Note: the PDK is modified. The flow below ran on ASAP7 with modified .lib files, in which the cells' delays, pin capacitances and power were randomly rescaled. The results are therefore not those of the original ASAP7. The other PDK files (.lef, .gds, wire RC) are unchanged.

### config.mk
export PLATFORM = asap7
export DESIGN_NAME = pc_fetch_unit_flat
export DESIGN_NICKNAME = d
export VERILOG_FILES = /design/src/rtl/pc_fetch_unit_pkg.sv /design/src/rtl/pc_fetch_unit_if.sv /design/src/rtl/pc_fetch_unit_link_regs.sv /design/src/rtl/pc_fetch_unit.sv /design/src/flat_wrapper.sv
export SDC_FILE = /design/constraint.sdc
export NUM_CORES = 1
export LEC_CHECK = 0
export ABC_AREA = 1
export ABC_CLOCK_PERIOD_IN_PS = 520
export BC_NLDM_LIB_FILES = /design/modified/asap7sc7p5t_AO_RVT_FF_nldm_211120.lib /design/modified/asap7sc7p5t_INVBUF_RVT_FF_nldm_220122.lib /design/modified/asap7sc7p5t_OA_RVT_FF_nldm_211120.lib /design/modified/asap7sc7p5t_SIMPLE_RVT_FF_nldm_211120.lib /design/modified/asap7sc7p5t_SEQ_RVT_FF_nldm_220123.lib
export BUFFER_PORTS_ARGS = -buffer_cell BUFx2_ASAP7_75t_R
export CORE_ASPECT_RATIO = 0.5
export CORE_MARGIN = 1
export CORE_UTILIZATION = 58
export CORNER = BC
export CTS_BUF_LIST = BUFx16f_ASAP7_75t_R
export DETAILED_ROUTE_END_ITERATION = 10
export HOLD_SLACK_MARGIN = 2.0
export PLACE_DENSITY_LB_ADDON = 0.12
export RECOVER_POWER = 50
export SYNTH_ARGS = -nofsm -noshare
export SYNTH_HDL_FRONTEND = slang
export SYNTH_HIERARCHICAL = 1
export SYNTH_MINIMUM_KEEP_SIZE = 0
export SYNTH_SLANG_ARGS = --single-unit
### constraint.sdc
# times in ps, capacitances in fF
create_clock -name Clk -period 520 [get_ports Clk]
set_input_delay 78 -clock Clk [delete_from_list [all_inputs] [get_ports Clk]]
set_output_delay 78 -clock Clk [all_outputs]
set_load 1 [all_outputs]
### src/rtl/pc_fetch_unit_pkg.sv
// pc_fetch_unit_pkg
// Shared definitions for the program-counter / fetch sequencer slice:
//   - fetch_state_e : IDLE / RUN / DONE sequencer states
//   - pc_sel_t and kPc* : PCRegSelect encodings (00 none, 01..11 link reg 1..3)
//   - PC_W_DEFAULT  : default PC and link-register width
package pc_fetch_unit_pkg;

  localparam int PC_W_DEFAULT = 10;

  typedef enum logic [1:0] {
    ST_IDLE = 2'b00,
    ST_RUN  = 2'b01,
    ST_DONE = 2'b10
  } fetch_state_e;

  typedef logic [1:0] pc_sel_t;

  localparam pc_sel_t kPcNone = 2'b00;
  localparam pc_sel_t kPc1    = 2'b01;
  localparam pc_sel_t kPc2    = 2'b10;
  localparam pc_sel_t kPc3    = 2'b11;

endpackage

### src/rtl/pc_fetch_unit_if.sv
// pc_fetch_unit_if
// Bundle between the control decoder / host (master) and the fetch unit (slave).
//   master drives : Start, Ack, JumpEqual, JumpNotEqual, OffsetEn,
//                   PCRegSelect[1:0], ZeroIn, FlagLd
//   slave drives  : ProgCtr[PC_W-1:0], Busy, Done
//                   (+ OobErr when PC_OOB_HALT_EN is defined)
interface pc_fetch_unit_if #(
  parameter int PC_W = pc_fetch_unit_pkg::PC_W_DEFAULT
);
  logic            Start;
  logic            Ack;
  logic            JumpEqual;
  logic            JumpNotEqual;
  logic            OffsetEn;
  logic [1:0]      PCRegSelect;
  logic            ZeroIn;
  logic            FlagLd;
  logic [PC_W-1:0] ProgCtr;
  logic            Busy;
  logic            Done;
`ifdef PC_OOB_HALT_EN
  logic            OobErr;
`endif

  modport master (
    output Start, Ack, JumpEqual, JumpNotEqual, OffsetEn, PCRegSelect, ZeroIn, FlagLd,
    input  ProgCtr, Busy, Done
`ifdef PC_OOB_HALT_EN
    , input OobErr
`endif
  );

  modport slave (
    input  Start, Ack, JumpEqual, JumpNotEqual, OffsetEn, PCRegSelect, ZeroIn, FlagLd,
    output ProgCtr, Busy, Done
`ifdef PC_OOB_HALT_EN
    , output OobErr
`endif
  );

endinterface

### src/rtl/pc_fetch_unit_link_regs.sv
// pc_link_regs
// Three PC_W-bit link registers (PCreg1..3) saved by spc and read as jump targets.
//   clk, rst : clock, asynchronous active-high reset
//   clr      : synchronous clear of all three registers (has priority over we)
//   we/wsel/wdata : write wdata into the register picked by wsel (kPcNone = no write)
//   rsel/rdata    : combinational read, kPcNone reads as zero
module pc_link_regs
  import pc_fetch_unit_pkg::*;
#(
  parameter int PC_W = PC_W_DEFAULT
) (
  input  logic            clk,
  input  logic            rst,
  input  logic            clr,
  input  logic            we,
  input  pc_sel_t         wsel,
  input  logic [PC_W-1:0] wdata,
  input  pc_sel_t         rsel,
  output logic [PC_W-1:0] rdata
);

  logic [PC_W-1:0] link_q [1:3];
  logic [PC_W-1:0] link_d [1:3];

  always_comb begin
    link_d = link_q;
    if (clr) begin
      link_d[1] = '0;
      link_d[2] = '0;
      link_d[3] = '0;
    end else if (we) begin
      case (wsel)
        kPc1:    link_d[1] = wdata;
        kPc2:    link_d[2] = wdata;
        kPc3:    link_d[3] = wdata;
        default: ;
      endcase
    end
  end

  always_ff @(posedge clk or posedge rst) begin
    if (rst) begin
      link_q[1] <= '0;
      link_q[2] <= '0;
      link_q[3] <= '0;
    end else begin
      link_q <= link_d;
    end
  end

  always_comb begin
    case (rsel)
      kPc1:    rdata = link_q[1];
      kPc2:    rdata = link_q[2];
      kPc3:    rdata = link_q[3];
      default: rdata = '0;
    endcase
  end

endmodule

### src/rtl/pc_fetch_unit.sv
// pc_fetch_unit
// Program counter and fetch sequencer. Holds the ROM address, the three link
// registers, the registered equal flag, and the IDLE/RUN/DONE handshake.
//   Clk   : system clock, all state changes on the rising edge
//   Reset : asynchronous, active-high, returns everything to zero / IDLE
//   bus   : pc_fetch_unit_if.slave (decoder controls in, ProgCtr/Busy/Done out)
// Optional build macro PC_OOB_HALT_EN: running off PROG_LAST (sequentially or
// by a jump) halts into DONE with a sticky OobErr instead of wrapping.
module pc_fetch_unit
  import pc_fetch_unit_pkg::*;
#(
  parameter int PC_W       = PC_W_DEFAULT,
  parameter int SPC_OFFSET = 2
`ifdef PC_OOB_HALT_EN
  , parameter int PROG_LAST = 2**PC_W - 1
`endif
) (
  input  logic Clk,
  input  logic Reset,
  pc_fetch_unit_if.slave bus
);

  fetch_state_e    state_q, state_d;
  logic [PC_W-1:0] pc_q, pc_d;
  logic            eq_q, eq_d;

  logic            link_clr;
  logic            link_we;
  logic [PC_W-1:0] link_wdata;
  logic [PC_W-1:0] link_rdata;
  logic            jump_taken;
  logic            save_req;
  logic            oob_hit;

  // Both jump flags together is an illegal encoding and never jumps; the
  // flag consulted is the one registered before this edge (no bypass).
  assign jump_taken = (bus.PCRegSelect != kPcNone) &&
                      ((bus.JumpEqual && !bus.JumpNotEqual && eq_q) ||
                       (bus.JumpNotEqual && !bus.JumpEqual && !eq_q));

  assign save_req = !bus.JumpEqual && !bus.JumpNotEqual &&
                    (bus.PCRegSelect != kPcNone);

`ifdef PC_OOB_HALT_EN
  localparam logic [PC_W:0] ProgLastW = (PC_W+1)'(PROG_LAST);
  logic oob_q, oob_d;

  assign oob_hit = jump_taken ? ({1'b0, link_rdata} > ProgLastW)
                              : ({1'b0, pc_q} == ProgLastW);
`else
  assign oob_hit = 1'b0;
`endif

  // Next-state logic: Start restarts from a clean slate, Ack beats everything
  // else in RUN, then a taken jump, otherwise a plain increment.
  always_comb begin
    state_d    = state_q;
    pc_d       = pc_q;
    eq_d       = eq_q;
    link_clr   = 1'b0;
    link_we    = 1'b0;
    link_wdata = bus.OffsetEn ? (pc_q + PC_W'(SPC_OFFSET)) : pc_q;
`ifdef PC_OOB_HALT_EN
    oob_d      = oob_q;
`endif
    case (state_q)
      ST_IDLE, ST_DONE: begin
        if (bus.Start) begin
          state_d  = ST_RUN;
          pc_d     = '0;
          eq_d     = 1'b0;
          link_clr = 1'b1;
`ifdef PC_OOB_HALT_EN
          oob_d    = 1'b0;
`endif
        end
      end
      ST_RUN: begin
        if (bus.Ack) begin
          state_d = ST_DONE;
        end else if (oob_hit) begin
          state_d = ST_DONE;
`ifdef PC_OOB_HALT_EN
          oob_d   = 1'b1;
`endif
        end else begin
          pc_d    = jump_taken ? link_rdata : (pc_q + PC_W'(1));
          link_we = save_req;
          if (bus.FlagLd) begin
            eq_d = bus.ZeroIn;
          end
        end
      end
      default: state_d = ST_IDLE;
    endcase
  end

  always_ff @(posedge Clk or posedge Reset) begin
    if (Reset) begin
      state_q <= ST_IDLE;
      pc_q    <= '0;
      eq_q    <= 1'b0;
`ifdef PC_OOB_HALT_EN
      oob_q   <= 1'b0;
`endif
    end else begin
      state_q <= state_d;
      pc_q    <= pc_d;
      eq_q    <= eq_d;
`ifdef PC_OOB_HALT_EN
      oob_q   <= oob_d;
`endif
    end
  end

  pc_link_regs #(
    .PC_W (PC_W)
  ) u_link_regs (
    .clk   (Clk),
    .rst   (Reset),
    .clr   (link_clr),
    .we    (link_we),
    .wsel  (bus.PCRegSelect),
    .wdata (link_wdata),
    .rsel  (bus.PCRegSelect),
    .rdata (link_rdata)
  );

  assign bus.ProgCtr = pc_q;
  assign bus.Busy    = (state_q == ST_RUN);
  assign bus.Done    = (state_q == ST_DONE);
`ifdef PC_OOB_HALT_EN
  assign bus.OobErr  = oob_q;
`endif

endmodule

### src/flat_wrapper.sv
// flat-port wrapper written by rule: the top's interface ports become plain ports
module pc_fetch_unit_flat import pc_fetch_unit_pkg::*;
#(
  parameter int PC_W       = PC_W_DEFAULT,
  parameter int SPC_OFFSET = 2

)
  (Clk, Reset, bus_Start, bus_Ack, bus_JumpEqual, bus_JumpNotEqual, bus_OffsetEn, bus_PCRegSelect, bus_ZeroIn, bus_FlagLd, bus_ProgCtr, bus_Busy, bus_Done);
  pc_fetch_unit_if #(.PC_W(PC_W)) bus_i ();
  input  logic Clk;
  input  logic Reset;
  input wire logic [$bits(bus_i.Start)-1:0] bus_Start;
  input wire logic [$bits(bus_i.Ack)-1:0] bus_Ack;
  input wire logic [$bits(bus_i.JumpEqual)-1:0] bus_JumpEqual;
  input wire logic [$bits(bus_i.JumpNotEqual)-1:0] bus_JumpNotEqual;
  input wire logic [$bits(bus_i.OffsetEn)-1:0] bus_OffsetEn;
  input wire logic [$bits(bus_i.PCRegSelect)-1:0] bus_PCRegSelect;
  input wire logic [$bits(bus_i.ZeroIn)-1:0] bus_ZeroIn;
  input wire logic [$bits(bus_i.FlagLd)-1:0] bus_FlagLd;
  output wire logic [$bits(bus_i.ProgCtr)-1:0] bus_ProgCtr;
  output wire logic [$bits(bus_i.Busy)-1:0] bus_Busy;
  output wire logic [$bits(bus_i.Done)-1:0] bus_Done;
  assign bus_i.Start = bus_Start;
  assign bus_i.Ack = bus_Ack;
  assign bus_i.JumpEqual = bus_JumpEqual;
  assign bus_i.JumpNotEqual = bus_JumpNotEqual;
  assign bus_i.OffsetEn = bus_OffsetEn;
  assign bus_i.PCRegSelect = bus_PCRegSelect;
  assign bus_i.ZeroIn = bus_ZeroIn;
  assign bus_i.FlagLd = bus_FlagLd;
  assign bus_ProgCtr = bus_i.ProgCtr;
  assign bus_Busy = bus_i.Busy;
  assign bus_Done = bus_i.Done;
  pc_fetch_unit #(.PC_W(PC_W), .SPC_OFFSET(SPC_OFFSET)) u_core (.Clk(Clk), .Reset(Reset), .bus(bus_i));
endmodule
### asap7_excerpts/config.mk
# Excerpt of asap7/config.mk
# A value set with ?= is a default, which the design's own settings replace.
export DONT_USE_CELLS          = *x1p*_ASAP7* *xp*_ASAP7*
export DONT_USE_CELLS          += SDF* ICG*
export IO_PLACER_H             ?= M4
export IO_PLACER_V             ?= M5
export MIN_ROUTING_LAYER       ?= M2
export MIN_CLK_ROUTING_LAYER   ?= M4
export MAX_ROUTING_LAYER       ?= M7
### asap7_excerpts/tech.lef
# Excerpt of asap7/lef/asap7_tech_1x_201209.lef
LAYER M2
  TYPE ROUTING ;
  DIRECTION HORIZONTAL ;
  WIDTH 0.018 ;
  PITCH 0.045 0.036 ;
END M2
LAYER M3
  TYPE ROUTING ;
  DIRECTION VERTICAL ;
  PITCH 0.036 ;
  WIDTH 0.018 ;
END M3
LAYER M4
  TYPE ROUTING ;
  DIRECTION HORIZONTAL ;
  PITCH 0.048 ;
  WIDTH 0.024 ;
END M4
LAYER M5
  TYPE ROUTING ;
  DIRECTION VERTICAL ;
  PITCH 0.048 ;
  WIDTH 0.024 ;
END M5
LAYER M6
  TYPE ROUTING ;
  DIRECTION HORIZONTAL ;
  PITCH 0.064 ;
  WIDTH 0.032 ;
END M6
LAYER M7
  TYPE ROUTING ;
  DIRECTION VERTICAL ;
  PITCH 0.064 ;
  WIDTH 0.032 ;
  TYPE ROUTING ;
  DIRECTION VERTICAL ;
END M7
# Excerpt of asap7/lef/asap7sc7p5t_28_R_1x_220121a.lef
SITE asap7sc7p5t
  CLASS CORE ;
  SIZE 0.054 BY 0.270 ;
END asap7sc7p5t
### asap7_excerpts/setRC.tcl
# Excerpt of asap7/setRC.tcl
# Resistance in kohm and capacitance in fF, per um of wire. Final timing uses extracted values instead.
set_layer_rc -layer M2 -resistance 4.62311E-02 -capacitance 1.84542E-01
set_layer_rc -layer M3 -resistance 3.63251E-02 -capacitance 1.53955E-01
set_layer_rc -layer M4 -resistance 2.03083E-02 -capacitance 1.89434E-01
set_layer_rc -layer M5 -resistance 1.93005E-02 -capacitance 1.71593E-01
set_layer_rc -layer M6 -resistance 1.18619E-02 -capacitance 1.76146E-01
set_layer_rc -layer M7 -resistance 1.25311E-02 -capacitance 1.47030E-01
set_wire_rc -signal -resistance 3.23151E-02 -capacitance 1.73323E-01
set_wire_rc -clock -resistance 5.13971E-02 -capacitance 1.44549E-01
### asap7_excerpts/modified/cells.lib
/* modified .lib: these are not the original PDK's values */
/* An excerpt, not the whole library; the values are the modified ones that the flow read. Cells:
   for some kinds of gate, the type with the most instances after synthesis (run 1). Some cells of
   the worst setup path after synthesis (run 1) are included. Delay tables are given for some arcs
   of that path, cut to the rows and columns near its slews and loads. Where several tables fit an
   arc's edges, the slowest sets its delay; tables that set no delay on this path are left out.
   Further tables are examples, with their first few index points only. Units and nominal
   conditions, the same in each file, are given once. Everything else is left out. */
/* /design/modified/asap7sc7p5t_AO_RVT_FF_nldm_211120.lib (modified) */
library (asap7sc7p5t_AO_RVT_FF_nldm_211120) {
  delay_model : table_lookup;
  capacitive_load_unit (1,ff);
  leakage_power_unit : "1pW";
  time_unit : "1ps";
  voltage_unit : "1V";
  input_threshold_pct_fall : 50;
  input_threshold_pct_rise : 50;
  nom_voltage : 0.77;
  output_threshold_pct_fall : 50;
  output_threshold_pct_rise : 50;
  slew_lower_threshold_pct_fall : 10;
  slew_lower_threshold_pct_rise : 10;
  slew_upper_threshold_pct_fall : 90;
  slew_upper_threshold_pct_rise : 90;
  lu_table_template (delay_template_7x7_x1) {
    variable_1 : input_net_transition;
    variable_2 : total_output_net_capacitance;
  }
  cell (AOI21x1_ASAP7_75t_R) {
    area : 0.11664;
    leakage_power () {
      value : 41.2042;
    }
    pin (Y) {
      direction : output;
      function : "(!A1 * !B) + (!A2 * !B)";
      timing () {
        related_pin : "A1";
        timing_sense : negative_unate;
        timing_type : combinational;
        cell_rise (delay_template_7x7_x1) {
          index_1 ("5, 10");
          index_2 ("0.36, 0.72, 1.44");
          values ( \
            "11.2798, 13.2383, 16.9698", \
            "13.0568, 15.234, 19.0302" \
          );
        }
      }
    }
    pin (A1) {
      direction : input;
      capacitance : 1.11581;
      rise_capacitance : 1.10095;
      fall_capacitance : 1.11581;
    }
    pin (A2) {
      direction : input;
      capacitance : 0.980793;
      rise_capacitance : 0.979956;
      fall_capacitance : 0.980793;
    }
    pin (B) {
      direction : input;
      capacitance : 1.11746;
      rise_capacitance : 1.11746;
      fall_capacitance : 1.11522;
    }
  }
}
/* /design/modified/asap7sc7p5t_INVBUF_RVT_FF_nldm_220122.lib (modified) */
library (asap7sc7p5t_INVBUF_RVT_FF_nldm_211120) {
  lu_table_template (delay_template_7x7_x1) {
    variable_1 : input_net_transition;
    variable_2 : total_output_net_capacitance;
  }
  cell (BUFx2_ASAP7_75t_R) {
    area : 0.0729;
    leakage_power () {
      value : 52.1872;
    }
    pin (Y) {
      direction : output;
      function : "A";
      timing () {
        related_pin : "A";
        timing_sense : positive_unate;
        timing_type : combinational;
        cell_rise (delay_template_7x7_x1) {
          index_1 ("5, 10, 20");
          index_2 ("2.88, 5.76, 11.52");
          values ( \
            "20.1439, 25.5984, 35.9192", \
            "22.1869, 27.6447, 37.9637", \
            "25.8023, 31.2462, 41.5637" \
          );
        }
      }
    }
    pin (A) {
      direction : input;
      capacitance : 0.634746;
      rise_capacitance : 0.634746;
      fall_capacitance : 0.634377;
    }
  }
  cell (INVx1_ASAP7_75t_R) {
    area : 0.04374;
    leakage_power () {
      value : 19.8959;
    }
    pin (Y) {
      direction : output;
      function : "!A";
    }
    pin (A) {
      direction : input;
      capacitance : 0.840971;
      rise_capacitance : 0.840924;
      fall_capacitance : 0.840971;
    }
  }
  cell (INVx2_ASAP7_75t_R) {
    area : 0.05832;
    pin (Y) {
      direction : output;
      function : "!A";
      timing () {
        related_pin : "A";
        timing_sense : negative_unate;
        timing_type : combinational;
        cell_rise (delay_template_7x7_x1) {
          index_1 ("10, 20, 40");
          index_2 ("2.88, 5.76");
          values ( \
            "14.9262, 21.5782", \
            "19.7101, 27.7181", \
            "26.1644, 37.0302" \
          );
        }
      }
    }
    pin (A) {
      direction : input;
      capacitance : 1.62415;
      rise_capacitance : 1.62297;
      fall_capacitance : 1.62415;
    }
  }
}
/* /design/modified/asap7sc7p5t_OA_RVT_FF_nldm_211120.lib (modified) */
library (asap7sc7p5t_OA_RVT_FF_nldm_211120) {
  lu_table_template (delay_template_7x7_x1) {
    variable_1 : input_net_transition;
    variable_2 : total_output_net_capacitance;
  }
  power_lut_template (power_template_7x7_x1) {
    variable_1 : input_transition_time;
    variable_2 : total_output_net_capacitance;
  }
  cell (OA211x2_ASAP7_75t_R) {
    area : 0.11664;
    pin (Y) {
      direction : output;
      function : "(A1 * B * C) + (A2 * B * C)";
      timing () {
        related_pin : "B";
        timing_sense : positive_unate;
        timing_type : combinational;
        when : "(A1 * !A2 * C)";
        cell_rise (delay_template_7x7_x1) {
          index_1 ("10, 20, 40");
          index_2 ("1.44, 2.88, 5.76");
          values ( \
            "26.2559, 29.8469, 35.8204", \
            "28.9248, 32.5164, 38.4849", \
            "33.1006, 36.7229, 42.7701" \
          );
        }
      }
    }
    pin (A1) {
      direction : input;
      capacitance : 0.443756;
      rise_capacitance : 0.440044;
      fall_capacitance : 0.443756;
    }
    pin (A2) {
      direction : input;
      capacitance : 0.467744;
      rise_capacitance : 0.467455;
      fall_capacitance : 0.467744;
    }
    pin (B) {
      direction : input;
      capacitance : 0.358354;
      rise_capacitance : 0.358354;
      fall_capacitance : 0.352839;
    }
    pin (C) {
      direction : input;
      capacitance : 0.366754;
      rise_capacitance : 0.366754;
      fall_capacitance : 0.360096;
    }
  }
  cell (OAI21x1_ASAP7_75t_R) {
    area : 0.11664;
    leakage_power () {
      value : 42.1243;
    }
    pin (Y) {
      direction : output;
      function : "(!A1 * !A2) + (!B)";
      internal_power () {
        related_pin : "B";
        when : "(!A1 * A2)";
        rise_power (power_template_7x7_x1) {
          index_1 ("5, 10, 20");
          index_2 ("0.72, 1.44, 2.88");
          values ( \
            "0.668013, 0.68093, 0.698895", \
            "0.652538, 0.660332, 0.676801", \
            "0.652723, 0.658638, 0.664801" \
          );
        }
      }
    }
    pin (A1) {
      direction : input;
      capacitance : 1.01615;
      rise_capacitance : 1.01615;
      fall_capacitance : 1.00443;
    }
    pin (A2) {
      direction : input;
      capacitance : 0.884714;
      rise_capacitance : 0.88364;
      fall_capacitance : 0.884714;
    }
    pin (B) {
      direction : input;
      capacitance : 1.13069;
      rise_capacitance : 1.13018;
      fall_capacitance : 1.13069;
    }
  }
}
/* /design/modified/asap7sc7p5t_SIMPLE_RVT_FF_nldm_211120.lib (modified) */
library (asap7sc7p5t_SIMPLE_RVT_FF_nldm_250407) {
  lu_table_template (delay_template_7x7) {
    variable_1 : input_net_transition;
    variable_2 : total_output_net_capacitance;
  }
  power_lut_template (power_template_7x7) {
    variable_1 : input_transition_time;
    variable_2 : total_output_net_capacitance;
  }
  cell (AND3x1_ASAP7_75t_R) {
    area : 0.08748;
    cell_leakage_power : 22.5688;
    leakage_power () {
      value : 22.5688;
    }
    pin (Y) {
      direction : output;
      function : "(A * B * C)";
    }
    pin (A) {
      direction : input;
      capacitance : 0.672922;
      rise_capacitance : 0.671995;
      fall_capacitance : 0.672922;
    }
    pin (B) {
      direction : input;
      capacitance : 0.63082;
      rise_capacitance : 0.63082;
      fall_capacitance : 0.619314;
    }
    pin (C) {
      direction : input;
      capacitance : 0.66478;
      rise_capacitance : 0.66478;
      fall_capacitance : 0.652482;
    }
  }
  cell (AND3x2_ASAP7_75t_R) {
    area : 0.10206;
    pin (Y) {
      direction : output;
      function : "(A * B * C)";
      timing () {
        related_pin : "A";
        timing_sense : positive_unate;
        timing_type : combinational;
        cell_rise (delay_template_7x7) {
          index_1 ("10, 20, 40, 80");
          index_2 ("2.88, 5.76");
          values ( \
            "32.1763, 38.6841", \
            "35.8798, 42.376", \
            "41.8829, 48.5087", \
            "50.1271, 56.6935" \
          );
        }
      }
    }
    pin (A) {
      direction : input;
      capacitance : 0.67375;
      rise_capacitance : 0.672863;
      fall_capacitance : 0.67375;
    }
    pin (B) {
      direction : input;
      capacitance : 0.630705;
      rise_capacitance : 0.630705;
      fall_capacitance : 0.619391;
    }
    pin (C) {
      direction : input;
      capacitance : 0.664884;
      rise_capacitance : 0.664884;
      fall_capacitance : 0.652686;
    }
  }
  cell (NAND2x1_ASAP7_75t_R) {
    area : 0.08748;
    cell_leakage_power : 49.6555;
    leakage_power () {
      value : 49.6555;
    }
    pin (Y) {
      direction : output;
      function : "(!A) + (!B)";
      timing () {
        related_pin : "B";
        timing_sense : negative_unate;
        timing_type : combinational;
        cell_fall (delay_template_7x7) {
          index_1 ("40, 80");
          index_2 ("0.72, 1.44");
          values ( \
            "15.594, 21.2408", \
            "18.1519, 25.4469" \
          );
        }
      }
      internal_power () {
        related_pin : "B";
        rise_power (power_template_7x7) {
          index_1 ("5, 10");
          index_2 ("0.72, 1.44");
          values ( \
            "0.290071, 0.317141", \
            "0.264562, 0.288048" \
          );
        }
      }
    }
    pin (A) {
      direction : input;
      capacitance : 1.30557;
      rise_capacitance : 1.30557;
      fall_capacitance : 1.26483;
    }
    pin (B) {
      direction : input;
      capacitance : 1.30747;
      rise_capacitance : 1.30552;
      fall_capacitance : 1.30747;
    }
  }
  cell (NOR2x1_ASAP7_75t_R) {
    area : 0.08748;
    cell_leakage_power : 26.1476;
    leakage_power () {
      value : 26.1476;
    }
    pin (Y) {
      direction : output;
      function : "(!A * !B)";
    }
    pin (A) {
      direction : input;
      capacitance : 1.23107;
      rise_capacitance : 1.18961;
      fall_capacitance : 1.23107;
    }
    pin (B) {
      direction : input;
      capacitance : 1.24773;
      rise_capacitance : 1.24773;
      fall_capacitance : 1.24552;
    }
  }
  cell (NOR2x2_ASAP7_75t_R) {
    area : 0.1458;
    pin (Y) {
      direction : output;
      function : "(!A * !B)";
      timing () {
        related_pin : "B";
        timing_sense : negative_unate;
        timing_type : combinational;
        cell_rise (delay_template_7x7) {
          index_1 ("20, 40");
          index_2 ("11.52, 23.04");
          values ( \
            "35.1568, 56.9032", \
            "44.2564, 66.3396" \
          );
        }
      }
    }
    pin (A) {
      direction : input;
      capacitance : 2.38239;
      rise_capacitance : 2.30382;
      fall_capacitance : 2.38239;
    }
    pin (B) {
      direction : input;
      capacitance : 2.51604;
      rise_capacitance : 2.51604;
      fall_capacitance : 2.51127;
    }
  }
  cell (OR3x1_ASAP7_75t_R) {
    area : 0.08748;
    cell_leakage_power : 44.4121;
    leakage_power () {
      value : 44.4121;
    }
    pin (Y) {
      direction : output;
      function : "(A) + (B) + (C)";
      timing () {
        related_pin : "A";
        timing_sense : positive_unate;
        timing_type : combinational;
        cell_rise (delay_template_7x7) {
          index_1 ("5, 10");
          index_2 ("0.72, 1.44");
          values ( \
            "14.5789, 17.6165", \
            "16.6326, 19.6741" \
          );
        }
      }
    }
    pin (A) {
      direction : input;
      capacitance : 0.562178;
      rise_capacitance : 0.562178;
      fall_capacitance : 0.561122;
    }
    pin (B) {
      direction : input;
      capacitance : 0.527341;
      rise_capacitance : 0.517256;
      fall_capacitance : 0.527341;
    }
    pin (C) {
      direction : input;
      capacitance : 0.55579;
      rise_capacitance : 0.54452;
      fall_capacitance : 0.55579;
    }
  }
  cell (TIEHIx1_ASAP7_75t_R) {
    area : 0.04374;
    cell_leakage_power : 0.319993;
    leakage_power () {
      value : 0.319993;
    }
    pin (H) {
      direction : output;
      function : "1";
    }
  }
  cell (XOR2x2_ASAP7_75t_R) {
    area : 0.16038;
    cell_leakage_power : 104.095;
    leakage_power () {
      value : 104.095;
    }
    pin (Y) {
      direction : output;
      function : "(A * !B) + (!A * B)";
      timing () {
        related_pin : "A";
        timing_sense : non_unate;
        timing_type : combinational;
        cell_rise (delay_template_7x7) {
          index_1 ("5, 10, 20");
          index_2 ("1.44, 2.88");
          values ( \
            "39.9005, 44.3661", \
            "42.4351, 46.9078", \
            "46.843, 51.3194" \
          );
        }
      }
    }
    pin (A) {
      direction : input;
      capacitance : 1.08545;
      rise_capacitance : 1.0014;
      fall_capacitance : 1.08545;
    }
    pin (B) {
      direction : input;
      capacitance : 1.1791;
      rise_capacitance : 1.1791;
      fall_capacitance : 1.17197;
    }
  }
}
/* /design/modified/asap7sc7p5t_SEQ_RVT_FF_nldm_220123.lib (modified) */
library (asap7sc7p5t_SEQ_RVT_FF_nldm_220123) {
  lu_table_template (delay_template_7x7) {
    variable_1 : input_net_transition;
    variable_2 : total_output_net_capacitance;
  }
  power_lut_template (passive_power_template_7x1) {
    variable_1 : input_transition_time;
  }
  cell (DFFASRHQNx1_ASAP7_75t_R) {
    area : 0.37908;
    leakage_power () {
      value : 93.4288;
    }
    pin (QN) {
      direction : output;
      function : "IQN";
      timing () {
        related_pin : "CLK";
        timing_sense : non_unate;
        timing_type : rising_edge;
        cell_fall (delay_template_7x7) {
          index_1 ("5, 10");
          index_2 ("1.44, 2.88");
          values ( \
            "61.0655, 70.6025", \
            "63.3866, 72.9247" \
          );
        }
      }
    }
    pin (CLK) {
      direction : input;
      capacitance : 0.447805;
      rise_capacitance : 0.447805;
      fall_capacitance : 0.447633;
      internal_power () {
        when : "(!D * !RESETN * !SETN * !QN)";
        rise_power (passive_power_template_7x1) {
          index_1 ("5, 10");
          values ( \
            "0.55527, 0.547236" \
          );
        }
      }
    }
    pin (D) {
      direction : input;
      capacitance : 0.554852;
      rise_capacitance : 0.554852;
      fall_capacitance : 0.552255;
    }
    pin (RESETN) {
      direction : input;
      capacitance : 0.714589;
      rise_capacitance : 0.714589;
      fall_capacitance : 0.71227;
    }
    pin (SETN) {
      direction : input;
      capacitance : 1.03637;
      rise_capacitance : 1.03428;
      fall_capacitance : 1.03637;
    }
    ff (IQN,IQNN) {
      clear : "!SETN";
      clocked_on : "CLK";
      next_state : "!D";
      preset : "!RESETN";
    }
  }
}
Results with the modified .lib:
==> Word level (Yosys, flattened, before mapping) <==
Index checks and enable logic that the tools add are counted.
W data, S select, Z words.
{ "word_totals": {"ff_bits": 43, "in_bits": 11, "out_inout_bits": 12, "word_cells": 64} }
{ "op_classes": {"add_sub_neg": 2, "eq_ne": 9, "n_mux": 22, "n_reduce_logical": 25} }
{ "ops": {"columns": ["op", "n"], "rows": [
  ["$mux W10", 7],
  ["$mux W30", 2],
  ["$pmux W10 S3", 1],
  ["$pmux W10 S2", 1],
  ["$reduce_bool A2 Y1", 6],
  ["$add A10 B1 Y10 const B", 1],
  ["$add A10 B2 Y10 const B", 1],
  ["$ne A2 B2 Y1 const B", 4],
  ["$reduce_and A2 Y1", 4],
  ["$logic_and A1 B1 Y1", 7],
  ["$mux W1", 7],
  ["$eq A2 B2 Y1 const B", 3],
  ["$eq A2 B1 Y1 const B", 2],
  ["$mux W2", 2],
  ["$pmux W2 S2", 1],
  ["$reduce_and A4 Y1", 1],
  ["$logic_not A1 Y1", 3],
  ["$reduce_and A3 Y1", 1],
  ["$logic_not A2 Y1", 1],
  ["$pmux W1 S2", 1],
  ["$reduce_or A2 Y1", 1],
  ["$logic_or A1 B1 Y1", 1]
]} }

==> Depth between registers and ports, before layout <==
Gate-level depths: netlist (run 1).
{ "logic_depth": {"word_depth": 8, "ltp_mapped": 9} }

==> Cells and area by module <==
The synthesis (run 1) kept the hierarchy.
{ "modules_own_cells": {"columns": ["module", "n_inst", "cells_per_inst", "area_per_inst_um2", "seq_area_each_um2"], "rows": [
  ["pc_link_regs", 1, 182, 25.019, 11.372],
  ["pc_fetch_unit", 1, 144, 17.933, 4.928]
]} }

==> Least setup slack after synthesis (run 1) <==
No wires, ideal clock.
{ "synth_path": {"path_type": "register to register", "from": "register u_core.state_q[0]", "to": "register u_core/u_link_regs/link_q[10] (netlist bit)", "setup_time_ps": 24.2, "t_arrival_ps": 315.6, "required_time_ps": 495.8, "slack_ps": 180.2, "path_stages_with_launch": 10, "n_path_buf": 2, "period_less_slack_ps": 339.8, "cell_sequence": "DFFASRHQNx1 > INVx2 > AND3x2 > BUFx3 > OA211x2 > BUFx2 > NAND2x2 > NOR2x2 > NAND2x1 > OAI21x1"} }
{ "synth_rtl": {"columns": ["item", "line", "source"], "rows": [
  ["start: declaration", "pc_fetch_unit.sv:23", "fetch_state_e state_q, state_d;"],
  ["start signal: assignment", "pc_fetch_unit.sv:107", "state_q <= state_d;"],
  ["$eq A2 B1 Y1", "pc_fetch_unit.sv:66", "case (state_q)"],
  ["$mux W1", "pc_fetch_unit.sv:66", null],
  ["via u_core.link_we", "pc_fetch_unit.sv:28", "logic link_we;"],
  ["$reduce_bool A2 Y1 (no source line)", null, null],
  ["$reduce_and A2 Y1 (no source line)", null, null],
  ["end signal: assignment", "pc_fetch_unit_link_regs.sv:47", "link_q <= link_d;"],
  ["end: declaration", "pc_fetch_unit_link_regs.sv:22", "logic [PC_W-1:0] link_q [1:3];"]
]} }
The timed path passes the listed nets, and every way through them passes these cells.
A chain may end at the register's enable or synchronous reset.

==> Final worst setup path (run 1) <==
{ "layout_path": {"from": "register u_core.state_q[0]", "to": "register u_core/u_link_regs/link_q[10] (netlist bit)"} }
{ "layout_via": {"elab_chain_cells": 5} }
{ "layout_lines": {"columns": ["item", "line"], "rows": [
  ["$eq A2 B2 Y1 / $logic_not A2 Y1 (equally long branches)", "pc_fetch_unit.sv:66"],
  ["$reduce_or A2 Y1", "pc_fetch_unit.sv:66"],
  ["$mux W1", "pc_fetch_unit.sv:66"],
  ["$reduce_bool A2 Y1 (no source line)", null],
  ["$reduce_and A2 Y1 (no source line)", null]
]} }
Several ways; a longest one is shown, not always the timed one.

==> Use of the excerpt's cells after synthesis (run 1) <==
{ "synth_cell_usage": {"columns": ["lib_cell", "n", "total_area_um2"], "rows": [
  ["OAI21x1", 68, 7.932],
  ["NAND2x1", 44, 3.849],
  ["DFFASRHQNx1", 43, 16.300],
  ["INVx1", 42, 1.837],
  ["AND3x1", 30, 2.624],
  ["NOR2x1", 20, 1.750],
  ["XOR2x2", 8, 1.283],
  ["BUFx2", 6, 0.437],
  ["INVx2", 6, 0.350],
  ["NOR2x2", 5, 0.729],
  ["AOI21x1", 3, 0.350],
  ["TIEHIx1", 2, 0.087],
  ["OA211x2", 1, 0.117],
  ["AND3x2", 1, 0.102],
  ["OR3x1", 1, 0.087],
  ["types not in the excerpt (16)", 46, 5.118],
  ["all cells", 326, 42.953]
]} }

==> Slew, load and delay along the worst setup path after synthesis (run 1) <==
No wires, ideal clock.
{ "synth_path_start": {"path_type": "register to register", "launch_clk_at_ps": 0.0} }
{ "synth_path_arcs": {"columns": ["lib_cell", "pins", "edge_in_out", "in_slew_ps", "fanout", "load_fF", "cell_delay_ps"], "rows": [
  ["DFFASRHQNx1", "CLK -> QN", "rise -> fall", 0.0, 2, 2.20, 63.7],
  ["INVx2", "A -> Y", "fall -> rise", 34.9, 4, 3.18, 25.6],
  ["AND3x2", "A -> Y", "rise -> rise", 31.0, 2, 3.28, 40.1],
  ["BUFx3", "A -> Y", "rise -> rise", 22.0, 10, 9.67, 32.4],
  ["OA211x2", "B -> Y", "rise -> rise", 30.0, 1, 0.63, 29.0],
  ["BUFx2", "A -> Y", "rise -> rise", 10.1, 3, 6.03, 28.2],
  ["NAND2x2", "B -> Y", "rise -> fall", 27.6, 3, 4.28, 22.7],
  ["NOR2x2", "B -> Y", "fall -> rise", 29.9, 10, 13.06, 42.6],
  ["NAND2x1", "B -> Y", "rise -> fall", 65.0, 1, 1.13, 21.0],
  ["OAI21x1", "B -> Y", "fall -> rise", 30.9, 1, 0.55, 10.4]
]} }
{ "synth_capture": {"t_arrival_ps": 315.6, "required_time_ps": 495.8, "slack_ps": 180.2} }

Results with the modified .lib:
==> metrics.yaml, run 1 <==
status: "finished clean"
route.detailed.drc: 0
max_stage_delay_ps: 78
finalClockSkew_ps: 3.013
dp.cells: 421
crit_required_ps: 551
endpoint_kind: "flop"
track_usage: 0.09495
start_util: 0.5978
synth_seq_area_share: 0.3795
drt-total-wl_um: 847
crit_buf_inv: 1
min_path_type: "reg2reg"
worstPathArrival_ps: 434
multi_input_area_um2: 22.91
synth_cell_types: 31
fin_crit_sh: 0.7739
hold_violations: 0
cp.depth: 7
dieArea_um2: 114.6
setup_tns_ps: 0
crit-reg2reg-launch: "u_core/state_q[0]$_DFFE_PP0P_"
grt_pass1_vias: 2720
firstDrtPassIters: 2
syn_inst: 326
vias_per_cell: 7.077
cts-root-buf: "BUFx16f"
clock_latency_ps: 44
cp_slowest_cell: "OA211x2"
dieHeight_um: 8.085
vias: 3036
postCtsHoldBufs: 0
cts_inserted_buffers: 5
clk_path_buf_depth: 2
netlist_area_um2: 42.95
power-per-cell-area_nw_per_um2: 9083
crit_path_max_fanout: 11
synth.avg_cell_area_um2: 0.1318
final_cell_area_um2: 48.23
path_clk_slew_ps: 13
place.gp.congestion: 0.5686
worstMarginPinSlew_ps: 142.1
wl_per_cell_um: 1.974
cts_tree: "done"
port_buffers: 22
std_cell_rows: 22
final_cells: 429
place_area_um2: 46.52
synthToLayoutAreaGrowth_pct: 12.29
place_ws_ps: 155.9
die_x_um: 14.17
leakage_nw: 12.73
rsz0062_at_grt: "false"
drv_slew: 0
period_needed_ps: 402.5
cp-endpoint: "u_core/u_link_regs/link_q[10]$_DFFE_PP0P_"
r2r_end: "u_core/u_link_regs/link_q[10]$_DFFE_PP0P_"
drv_cap: 0
critPathTopFamily: "simple AND/OR/NAND/NOR gates"
antenna_cells: 0
slew-limit-headroom: 0.5559
worst_slack_ps: 117.5
fin_nets: 395
startpoint_type: "flop"
grt_max_degree: 31
htree_levels: 2
fill_cells: 406
yosys_warnings: 34
vdd_drop_max_mv: 3.697
cts.sinks: 43
core_um2: 71.85
hold_ws_ps: 56.59
critPathKind: "reg2reg"
ant_nets: 0
reg2reg_depth: 7
setup.worst_path.start: "u_core/state_q[0]$_DFFE_PP0P_"
reg2reg_slack_ps: 118
seq_area_um2: 16.30
worstPathCellList: "INVx1, AND3x1, OA211x2, NAND2x2, NOR2x2, NAND2x1, OAI21x1"
post_cts_resized: 0
final_layout_size_suffix_gt1_frac: 0.1948
drt-initial-drc-count: 81
synth-seq-cells: 43
finalSetupViolations: 0
dp_hpwl_um: 638.4
overflow: 0
fmax_ghz: 2.485
grt_pass1_wl_um: 1373
cts_setup_buffers: 0
io_pins: 23
==> metal layers <==
layer  track usage  routed length (um)  vias to the layer above
M3          0.1624                 372                      217
M4         0.02867                 107                       18
M1               -                   -                     1114
M6               0                   0                        0
M2          0.2611                 353                     1687
M7               0                   0                        -
M5         0.01590                  14                        0
==> logic make-up after synthesis <==
logic type | after synthesis | share of synthesized area
other | 2 | 0.002037
buffers and inverters | 64 | 0.08486
and+or+nand+nor | 123 | 0.2637
DFF | 43 | 0.3795
xor gates and xnor gates | 9 | 0.03360
AOI/OAI and AO/OA | 85 | 0.2363
==> flip-flops by register name, indices dropped and copies added (netlist names) <==
name / count
u_core/state_q: 2
u_core/bus.ProgCtr: 10
u_core/u_link_regs/link_q: 30
u_core/eq_q: 1
==> worst register-to-register path: stages, from the launching register on <==
cell,delay (ps)
DFFASRHQNx1,65
INVx1,32
AND3x1,65
OA211x2,80
NAND2x2,34
NOR2x2,55
NAND2x1,43
OAI21x1,16
==> stage by stage <==
stage / power (mW) / utilization
after floorplan: 0.2795 / -
after global placement: 0.2971 / 0.6475
after detailed placement: 0.2984 / 0.6475
after CTS: 0.4379 / 0.6721
after global routing: 0.4478 / 0.6713
final: 0.4381 / 0.6713
==> cells in the final DEF (no fill, tap or decap) <==
cell type    instances
AND2x2              17
AND3x1              31
AND4x1               1
AO21x1               2
AO22x1               1
AOI21x1              3
BUFx16f              5
BUFx2               23
DFFASRHQNx1         43
INVx1               45
INVx2                6
INVx3                1
INVx4                1
INVx5                1
NAND2x1             44
NAND2x2              3
NOR2x1              20
NOR2x2               5
NOR3x1               1
OA211x2              1
OA21x2               2
OA31x2               1
OAI21x1             68
OAI22x1              7
OR3x1                1
TIEHIx1             43
XNOR2x2              1
XOR2x2               8
==> where the power goes <==
| part | switching [mW] | internal [mW] | total [mW] |
|---|---|---|---|
| Clock | 0.0521 | 0.0901 | 0.142 |
| Sequential | 0.0172 | 0.146 | 0.163 |
| Combinational | 0.0746 | 0.0583 | 0.133 |
| Total | 0.144 | 0.294 | 0.438 |
==> final cells by class <==
type / instances / area share
multi-input cells: 217 / 0.4749
clock inverters: 3 / 0.003325
clock buffers: 5 / 0.03325
well taps: 44 / 0.02660
inverters: 51 / 0.05018
tie cells: 43 / 0.03900
flip-flops and latches: 43 / 0.3380
repair buffers: 23 / 0.03476
==> worst min-delay path by stage <==
stage,from,end,slack [ps],cells after the start
2_1_floorplan,u_core/u_link_regs/link_q[0]$_DFFE_PP0P_,u_core/u_link_regs/link_q[0]$_DFFE_PP0P_,55,1
6_report,u_core/u_link_regs/link_q[28]$_DFFE_PP0P_,u_core/u_link_regs/link_q[28]$_DFFE_PP0P_,57,1
3_5_place_dp,u_core/u_link_regs/link_q[2]$_DFFE_PP0P_,u_core/u_link_regs/link_q[2]$_DFFE_PP0P_,56,1
4_1_cts,u_core/u_link_regs/link_q[28]$_DFFE_PP0P_,u_core/u_link_regs/link_q[28]$_DFFE_PP0P_,57,1
3_3_place_gp,u_core/u_link_regs/link_q[28]$_DFFE_PP0P_,u_core/u_link_regs/link_q[28]$_DFFE_PP0P_,56,1
5_1_grt,u_core/u_link_regs/link_q[28]$_DFFE_PP0P_,u_core/u_link_regs/link_q[28]$_DFFE_PP0P_,58,1
==> synth_stat cells, drive strengths merged <==
master     number  area [um^2]
AND2           17        1.487
XOR2            8        1.283
XNOR2           1       0.1604
BUF            13        1.196
AOI21           3       0.3499
OA21            2       0.2041
NAND2          47        4.287
OAI21          68        7.932
AO22            1       0.1312
OA31            1       0.2187
NOR2           25        2.479
AND3           31        2.726
AO21            2       0.1750
DFFASRHQN      43        16.30
AND4            1       0.1021
OR3             1      0.08748
OAI22           7        1.021
INV            51        2.449
TIEHI           2      0.08748
NOR3            1       0.1604
OA211           1       0.1166
(Power assumes the default switching activity.)
==> run 2: changes to the inputs <==
- ABC_CLOCK_PERIOD_IN_PS: 520 -> 390
- clock period: 520 -> 390 ps (I/O delays scaled with it)
Results with the modified .lib:
==> metrics.yaml, run 2 (synthesis gave the netlist of run 1 again) <==
track_usage: 0.09193
fill_cells: 407
grt_pass1_vias: 2703
vdd_drop_max_mv: 4.659
leakage_nw: 12.95
post_cts_resized: 0
synthToLayoutAreaGrowth_pct: 13.14
setup.worst_path.start: "u_core/bus.ProgCtr[2]$_DFFE_PP0P_"
hold_violations: 0
rsz0062_at_grt: "false"
slew-limit-headroom: 0.5839
fin_nets: 399
reg2reg_slack_ps: 61
fin_crit_sh: 0.8437
p_seq_frac: 0.369
hold_ws_ps: 38.34
dieArea_um2: 114.6
worst_slack_ps: 60.96
cts_setup_buffers: 0
crit_path_max_fanout: 6
start_util: 0.5978
layout_commonest_cell: "OAI21x1"
p_clk_frac: 0.323
fmax_ghz: 3.039
place_area_um2: 46.87
multi_input_area_um2: 22.92
power.total_mw: 0.5819
cts_inserted_buffers: 5
grt_pass1_wl_um: 1326
drt-total-wl_um: 805
dp_hpwl_um: 624.9
place_ws_ps: 62.13
final_cells: 433
switching_share: 0.3250
min_path_type: "in2async"
setup_tns_ps: 0
antenna_cells: 0
cp-endpoint: "u_core/u_link_regs/link_q[6]$_DFFE_PP0P_"
route.m3.wl_um: 358
io_pins: 23
drv_slew: 0
crit-reg2reg-launch: "u_core/bus.ProgCtr[2]$_DFFE_PP0P_"
ant_nets: 0
vias_per_cell: 6.859
largest_register_ffs: 30
largest_register: "u_core/u_link_regs/link_q"
period_needed_ps: 329.0
wl_m2_um: 331
reg2reg_depth: 8
crit_required_ps: 411
dp.cells: 425
die_x_um: 14.17
drt-initial-drc-count: 51
clk_path_buf_depth: 2
vias: 2970
std_cell_rows: 22
worstMarginPinSlew_ps: 133.1
core_um2: 71.85
final_cell_area_um2: 48.60
r2r_end: "u_core/u_link_regs/link_q[6]$_DFFE_PP0P_"
startpoint_type: "flop"
wl_per_cell_um: 1.859
power-per-cell-area_nw_per_um2: 11980
netSwitchingPower_mw: 0.1891
clock_latency_ps: 45
wl_m4_um: 98
place.gp.congestion: 0.5667
fin_util: 0.6763
firstDrtPassIters: 3
intPower_mw: 0.3928
finalClockSkew_ps: 3.972
status: "finished clean"
cts-root-buf: "BUFx16f"
cts_tree: "done"
critPathKind: "reg2reg"
drv_cap: 0
port_buffers: 22
dieHeight_um: 8.085
final_layout_size_suffix_gt1_frac: 0.2057
finalSetupViolations: 0
endpoint_kind: "flop"
htree_levels: 2
seq_area_um2: 16.30
grt_max_degree: 31
overflow: 0
path_clk_slew_ps: 14
cts.sinks: 43
postCtsHoldBufs: 0
worstPathArrival_ps: 350
layout_common_cells: "OAI21x1 (68), INVx1 (45), NAND2x1 (44)"
pwr-share-comb: 0.308
route.detailed.drc: 0
## run 2: changes by cell type in the layout (fill, tap and decap cells not counted)
cell    change
AND3x1      -1
BUFx3       +4
AND3x2      +1
## run 2: critical path, cell delays in order (launching register included)
cell and delay [ps]:
DFFASRHQNx1 89, NOR2x2 36, AND2x2 41, INVx2 20
NOR2x1 16, XOR2x2 46, AND2x2 28, NAND2x1 16
OAI21x1 12
## run 2: worst min-delay path by stage
stage                                                    startpoint                                   endpoint  slack, ps
after global placement     u_core/u_link_regs/link_q[0]$_DFFE_PP0P_   u_core/u_link_regs/link_q[0]$_DFFE_PP0P_         56
after floorplan            u_core/u_link_regs/link_q[0]$_DFFE_PP0P_   u_core/u_link_regs/link_q[0]$_DFFE_PP0P_         55
after detailed placement  u_core/u_link_regs/link_q[14]$_DFFE_PP0P_  u_core/u_link_regs/link_q[14]$_DFFE_PP0P_         57
after CTS                                                   bus_Ack              u_core/state_q[1]$_DFFE_PP0P_         40
after global routing                                        bus_Ack              u_core/state_q[1]$_DFFE_PP0P_         41
final                                                         Reset          u_core/bus.ProgCtr[9]$_DFFE_PP0P_         38
## run 2: power groups by stage
stage / combinational [mW] / clock, mW / sequential (mW)
final: 0.179 / 0.188 / 0.215
after global routing: 0.187 / 0.194 / 0.216
after CTS: 0.180 / 0.189 / 0.215
after detailed placement: 0.179 / 0 / 0.219
after global placement: 0.178 / 0 / 0.219
after floorplan: 0.163 / 0 / 0.210
## run 2: final cells by class
class	instances	share of cell area
Clock buffer	5	0.03300
Clock inverter	3	0.003300
Timing Repair Buffer	27	0.04170
Tap cell	44	0.02640
Multi-Input combinational cell	217	0.4716
Tie cell	43	0.03870
Sequential cell	43	0.3354
Inverter	51	0.04981
## run 2: layer usage
layer	global-route usage	share of wire
M7	0	0
M6	0	0
M5	0.02071	0.021
M4	0.02584	0.12
M3	0.1594	0.44
M2	0.2471	0.41
==> run 3: changes to the inputs <==
- ABC_AREA: 1 -> 0
- ABC_CLOCK_PERIOD_IN_PS: 390 -> 300
- CORE_UTILIZATION: 58 -> 55
- clock period: 390 -> 300 ps (I/O delays scaled with it)
Results with the modified .lib:
==> metrics.yaml, run 3 <==
grt_pass1_wl_um: 1471
synth.top_cell.area_share: 0.3825
vias: 3459
use_m3: 0.1832
ys.flop_type: "DFFASRHQNx1"
crit_required_ps: 322
startpoint_type: "flop"
yosys_warnings: 34
layout_commonest_cell: "INVx1"
r2r_end: "u_core/u_link_regs/link_q[28]$_DFFE_PP0P_"
clk_path_buf_depth: 2
start_util: 0.5777
die_x_um: 14.45
grt_max_degree: 39
path_clk_slew_ps: 12
reg2reg_slack_ps: -22
htree_levels: 2
cts_inserted_buffers: 5
vias_per_cell: 7.313
synth-simple-area-share: 0.2593
ant_nets: 0
dieArea_um2: 118.8
worstPathArrival_ps: 345
antenna_cells: 0
fin_crit_sh: 1.074
violations: "setup timing"
reg2reg_depth: 6
drv_slew: 0
period_needed_ps: 322.2
dieHeight_um: 8.224
synthToLayoutAreaGrowth_pct: 19.81
m2_usage: 0.2462
netlist_area_um2: 42.62
largest_register_ffs: 30
yosys-top-cells-count: "INVx1 (55), AO21x1 (45), DFFASRHQNx1 (43)"
wl_per_cell_um: 1.979
hold_violations: 0
synth_comb_area_leader: "simple AND/OR/NAND/NOR gates"
drv_cap: 0
syn_inst: 339
final_layout_size_suffix_gt1_frac: 0.3310
port_buffers: 22
synth_compound_area_frac: 0.2207
cts-root-buf: "BUFx16f"
multi_input_area_um2: 22.05
synth_seq_area_share: 0.3825
cts.sinks: 43
clock_latency_ps: 45
m4_usage: 0.02482
layout_common_cells: "INVx1 (57), AO21x1 (45), DFFASRHQNx1 (43), TIEHIx1 (43), BUFx3 (36)"
synth_most_common_cell: "INVx1"
setup.worst_path.start: "u_core/bus.ProgCtr[2]$_DFFE_PP0P_"
fin_nets: 439
synth.area.top_cells: "DFFASRHQNx1 (38%), AO21x1 (9.2%), INVx1 (5.6%), NOR2x1 (4.9%), OA211x2 (4.9%)"
drt-total-wl_um: 936
grt_pass1_vias: 3095
min_path_type: "in2async"
synthAdderAreaFrac: 0
finalClockSkew_ps: 4.097
overflow: 0
seq_area_um2: 16.30
crit-reg2reg-launch: "u_core/bus.ProgCtr[2]$_DFFE_PP0P_"
status: "finished, violations left"
wl_m4_um: 119
worstPathCellList: "OR3x2, OR4x1, OR3x1, XNOR2x2, AND5x1, AO21x1"
critPathKind: "reg2reg"
synth_top_cell_by_area: "DFFASRHQNx1"
power-per-cell-area_nw_per_um2: 13100
place.gp.congestion: 0.6027
synth.avg_cell_area_um2: 0.1257
rsz0062_at_grt: "true"
synth_xor_area_frac: 0.03011
route.m3.wl_um: 430
dp_hpwl_um: 678.2
route.detailed.drc: 0
std_cell_rows: 22
fmax_ghz: 3.104
synth-seq-cells: 43
firstDrtPassIters: 4
endpoint_kind: "flop"
fill_cells: 403
vdd_drop_max_mv: 5.291
largest_register: "u_core/u_link_regs/link_q"
slew-limit-headroom: 0.5798
synth_cell_types: 34
finalSetupViolations: 11
io_pins: 23
drt-initial-drc-count: 82
worst_slack_ps: -22.17
wl_m2_um: 374
core_um2: 73.77
track_usage: 0.09644
worstMarginPinSlew_ps: 134.5
cts_tree: "done"
async_reset_ff_frac: 1.000
place_ws_ps: -18.54
power.total_mw: 0.6688
postCtsHoldBufs: 0
cp_slowest_cell: "DFFASRHQNx1"
max_stage_delay_ps: 65
top_usage_layer: "M2"
leakage_nw: 16.31
crit_path_max_fanout: 3
-- run 3: changes by cell type after synthesis, sizes merged, moves of 12 or more --
cell	previous run	this run
OA211	1	18
AO21	2	45
AND3	31	16
OAI21	68	12
AND5	0	12
OR4	0	13
NAND2	47	11
OR2	0	13
-- run 3: cell families after synthesis --
family	after synthesis
xor+xnor	8
other cells	2
compound gates	92
simple gates	115
buf+inv	79
flops	43
-- run 3: layout make-up --
class	instances	area share
multi-input combinational	216	0.4318
clock inverter	3	0.003141
tie	43	0.03684
inverter	57	0.04940
tap	44	0.02513
clock buffer	5	0.03141
sequential	43	0.3192
timing repair buffer	62	0.1031
-- run 3: timing repair --
action                                  4_1_cts  5_1_grt
gates cloned                                  0        1
pin swaps                                     6        2
setup buffers                                 1        1
endpoints found under the setup margin       15       26
gates resized for setup                       2        1
-- run 3: worst max-delay path, delay by kind of cell, from the launching register on --
kind	cells	cell delay (ps)
AO/OA/AOI/OAI	1	27
XOR/XNOR	1	45
flip-flops	1	65
AND/OR/NAND/NOR	4	162
-- run 3: worst max path at each step --
| stage | end | slack [ps] | depth (start not counted) |
|---|---|---|---|
| 6_report | u_core/u_link_regs/link_q[28]$_DFFE_PP0P_ | -22 | 6 |
| 5_1_grt | u_core/u_link_regs/link_q[28]$_DFFE_PP0P_ | -26 | 6 |
| 4_1_cts | u_core/u_link_regs/link_q[28]$_DFFE_PP0P_ | -21 | 6 |
| 3_5_place_dp | u_core/u_link_regs/link_q[18]$_DFFE_PP0P_ | -19 | 9 |
| 3_3_place_gp | u_core/u_link_regs/link_q[18]$_DFFE_PP0P_ | -16 | 9 |
| 2_1_floorplan | u_core/u_link_regs/link_q[18]$_DFFE_PP0P_ | -45 | 7 |
-- run 3: stage by stage --
stage / area (um^2) / std cells / util / setup TNS, ps / hold WS (ps)
after floorplan: 44.64 / 380 / - / -638.5 / 46.64
after global placement: 48.96 / 462 / 0.6636 / -69.47 / 76.30
after detailed placement: 48.96 / 462 / 0.6636 / -96.66 / 76.45
after CTS: 50.88 / 471 / 0.6897 / -74.21 / 29.13
after global routing: 51.06 / 473 / 0.6921 / -176.5 / 29.56
final: 51.06 / 473 / 0.6921 / -81.87 / 29.57
-- run 3: per-layer routing --
metal | share of wire | vias up
M7 | 0 | -
M6 | 0 | 0
M5 | 0.014 | 0
M4 | 0.13 | 18
M3 | 0.46 | 245
M2 | 0.40 | 1896
M1 | - | 1300
-- run 3: power breakdown --
part,switching (mW),total [mW],internal (mW)
combinational,0.0963,0.181,0.0848
sequential,0.00980,0.242,0.232
clock,0.0892,0.246,0.157
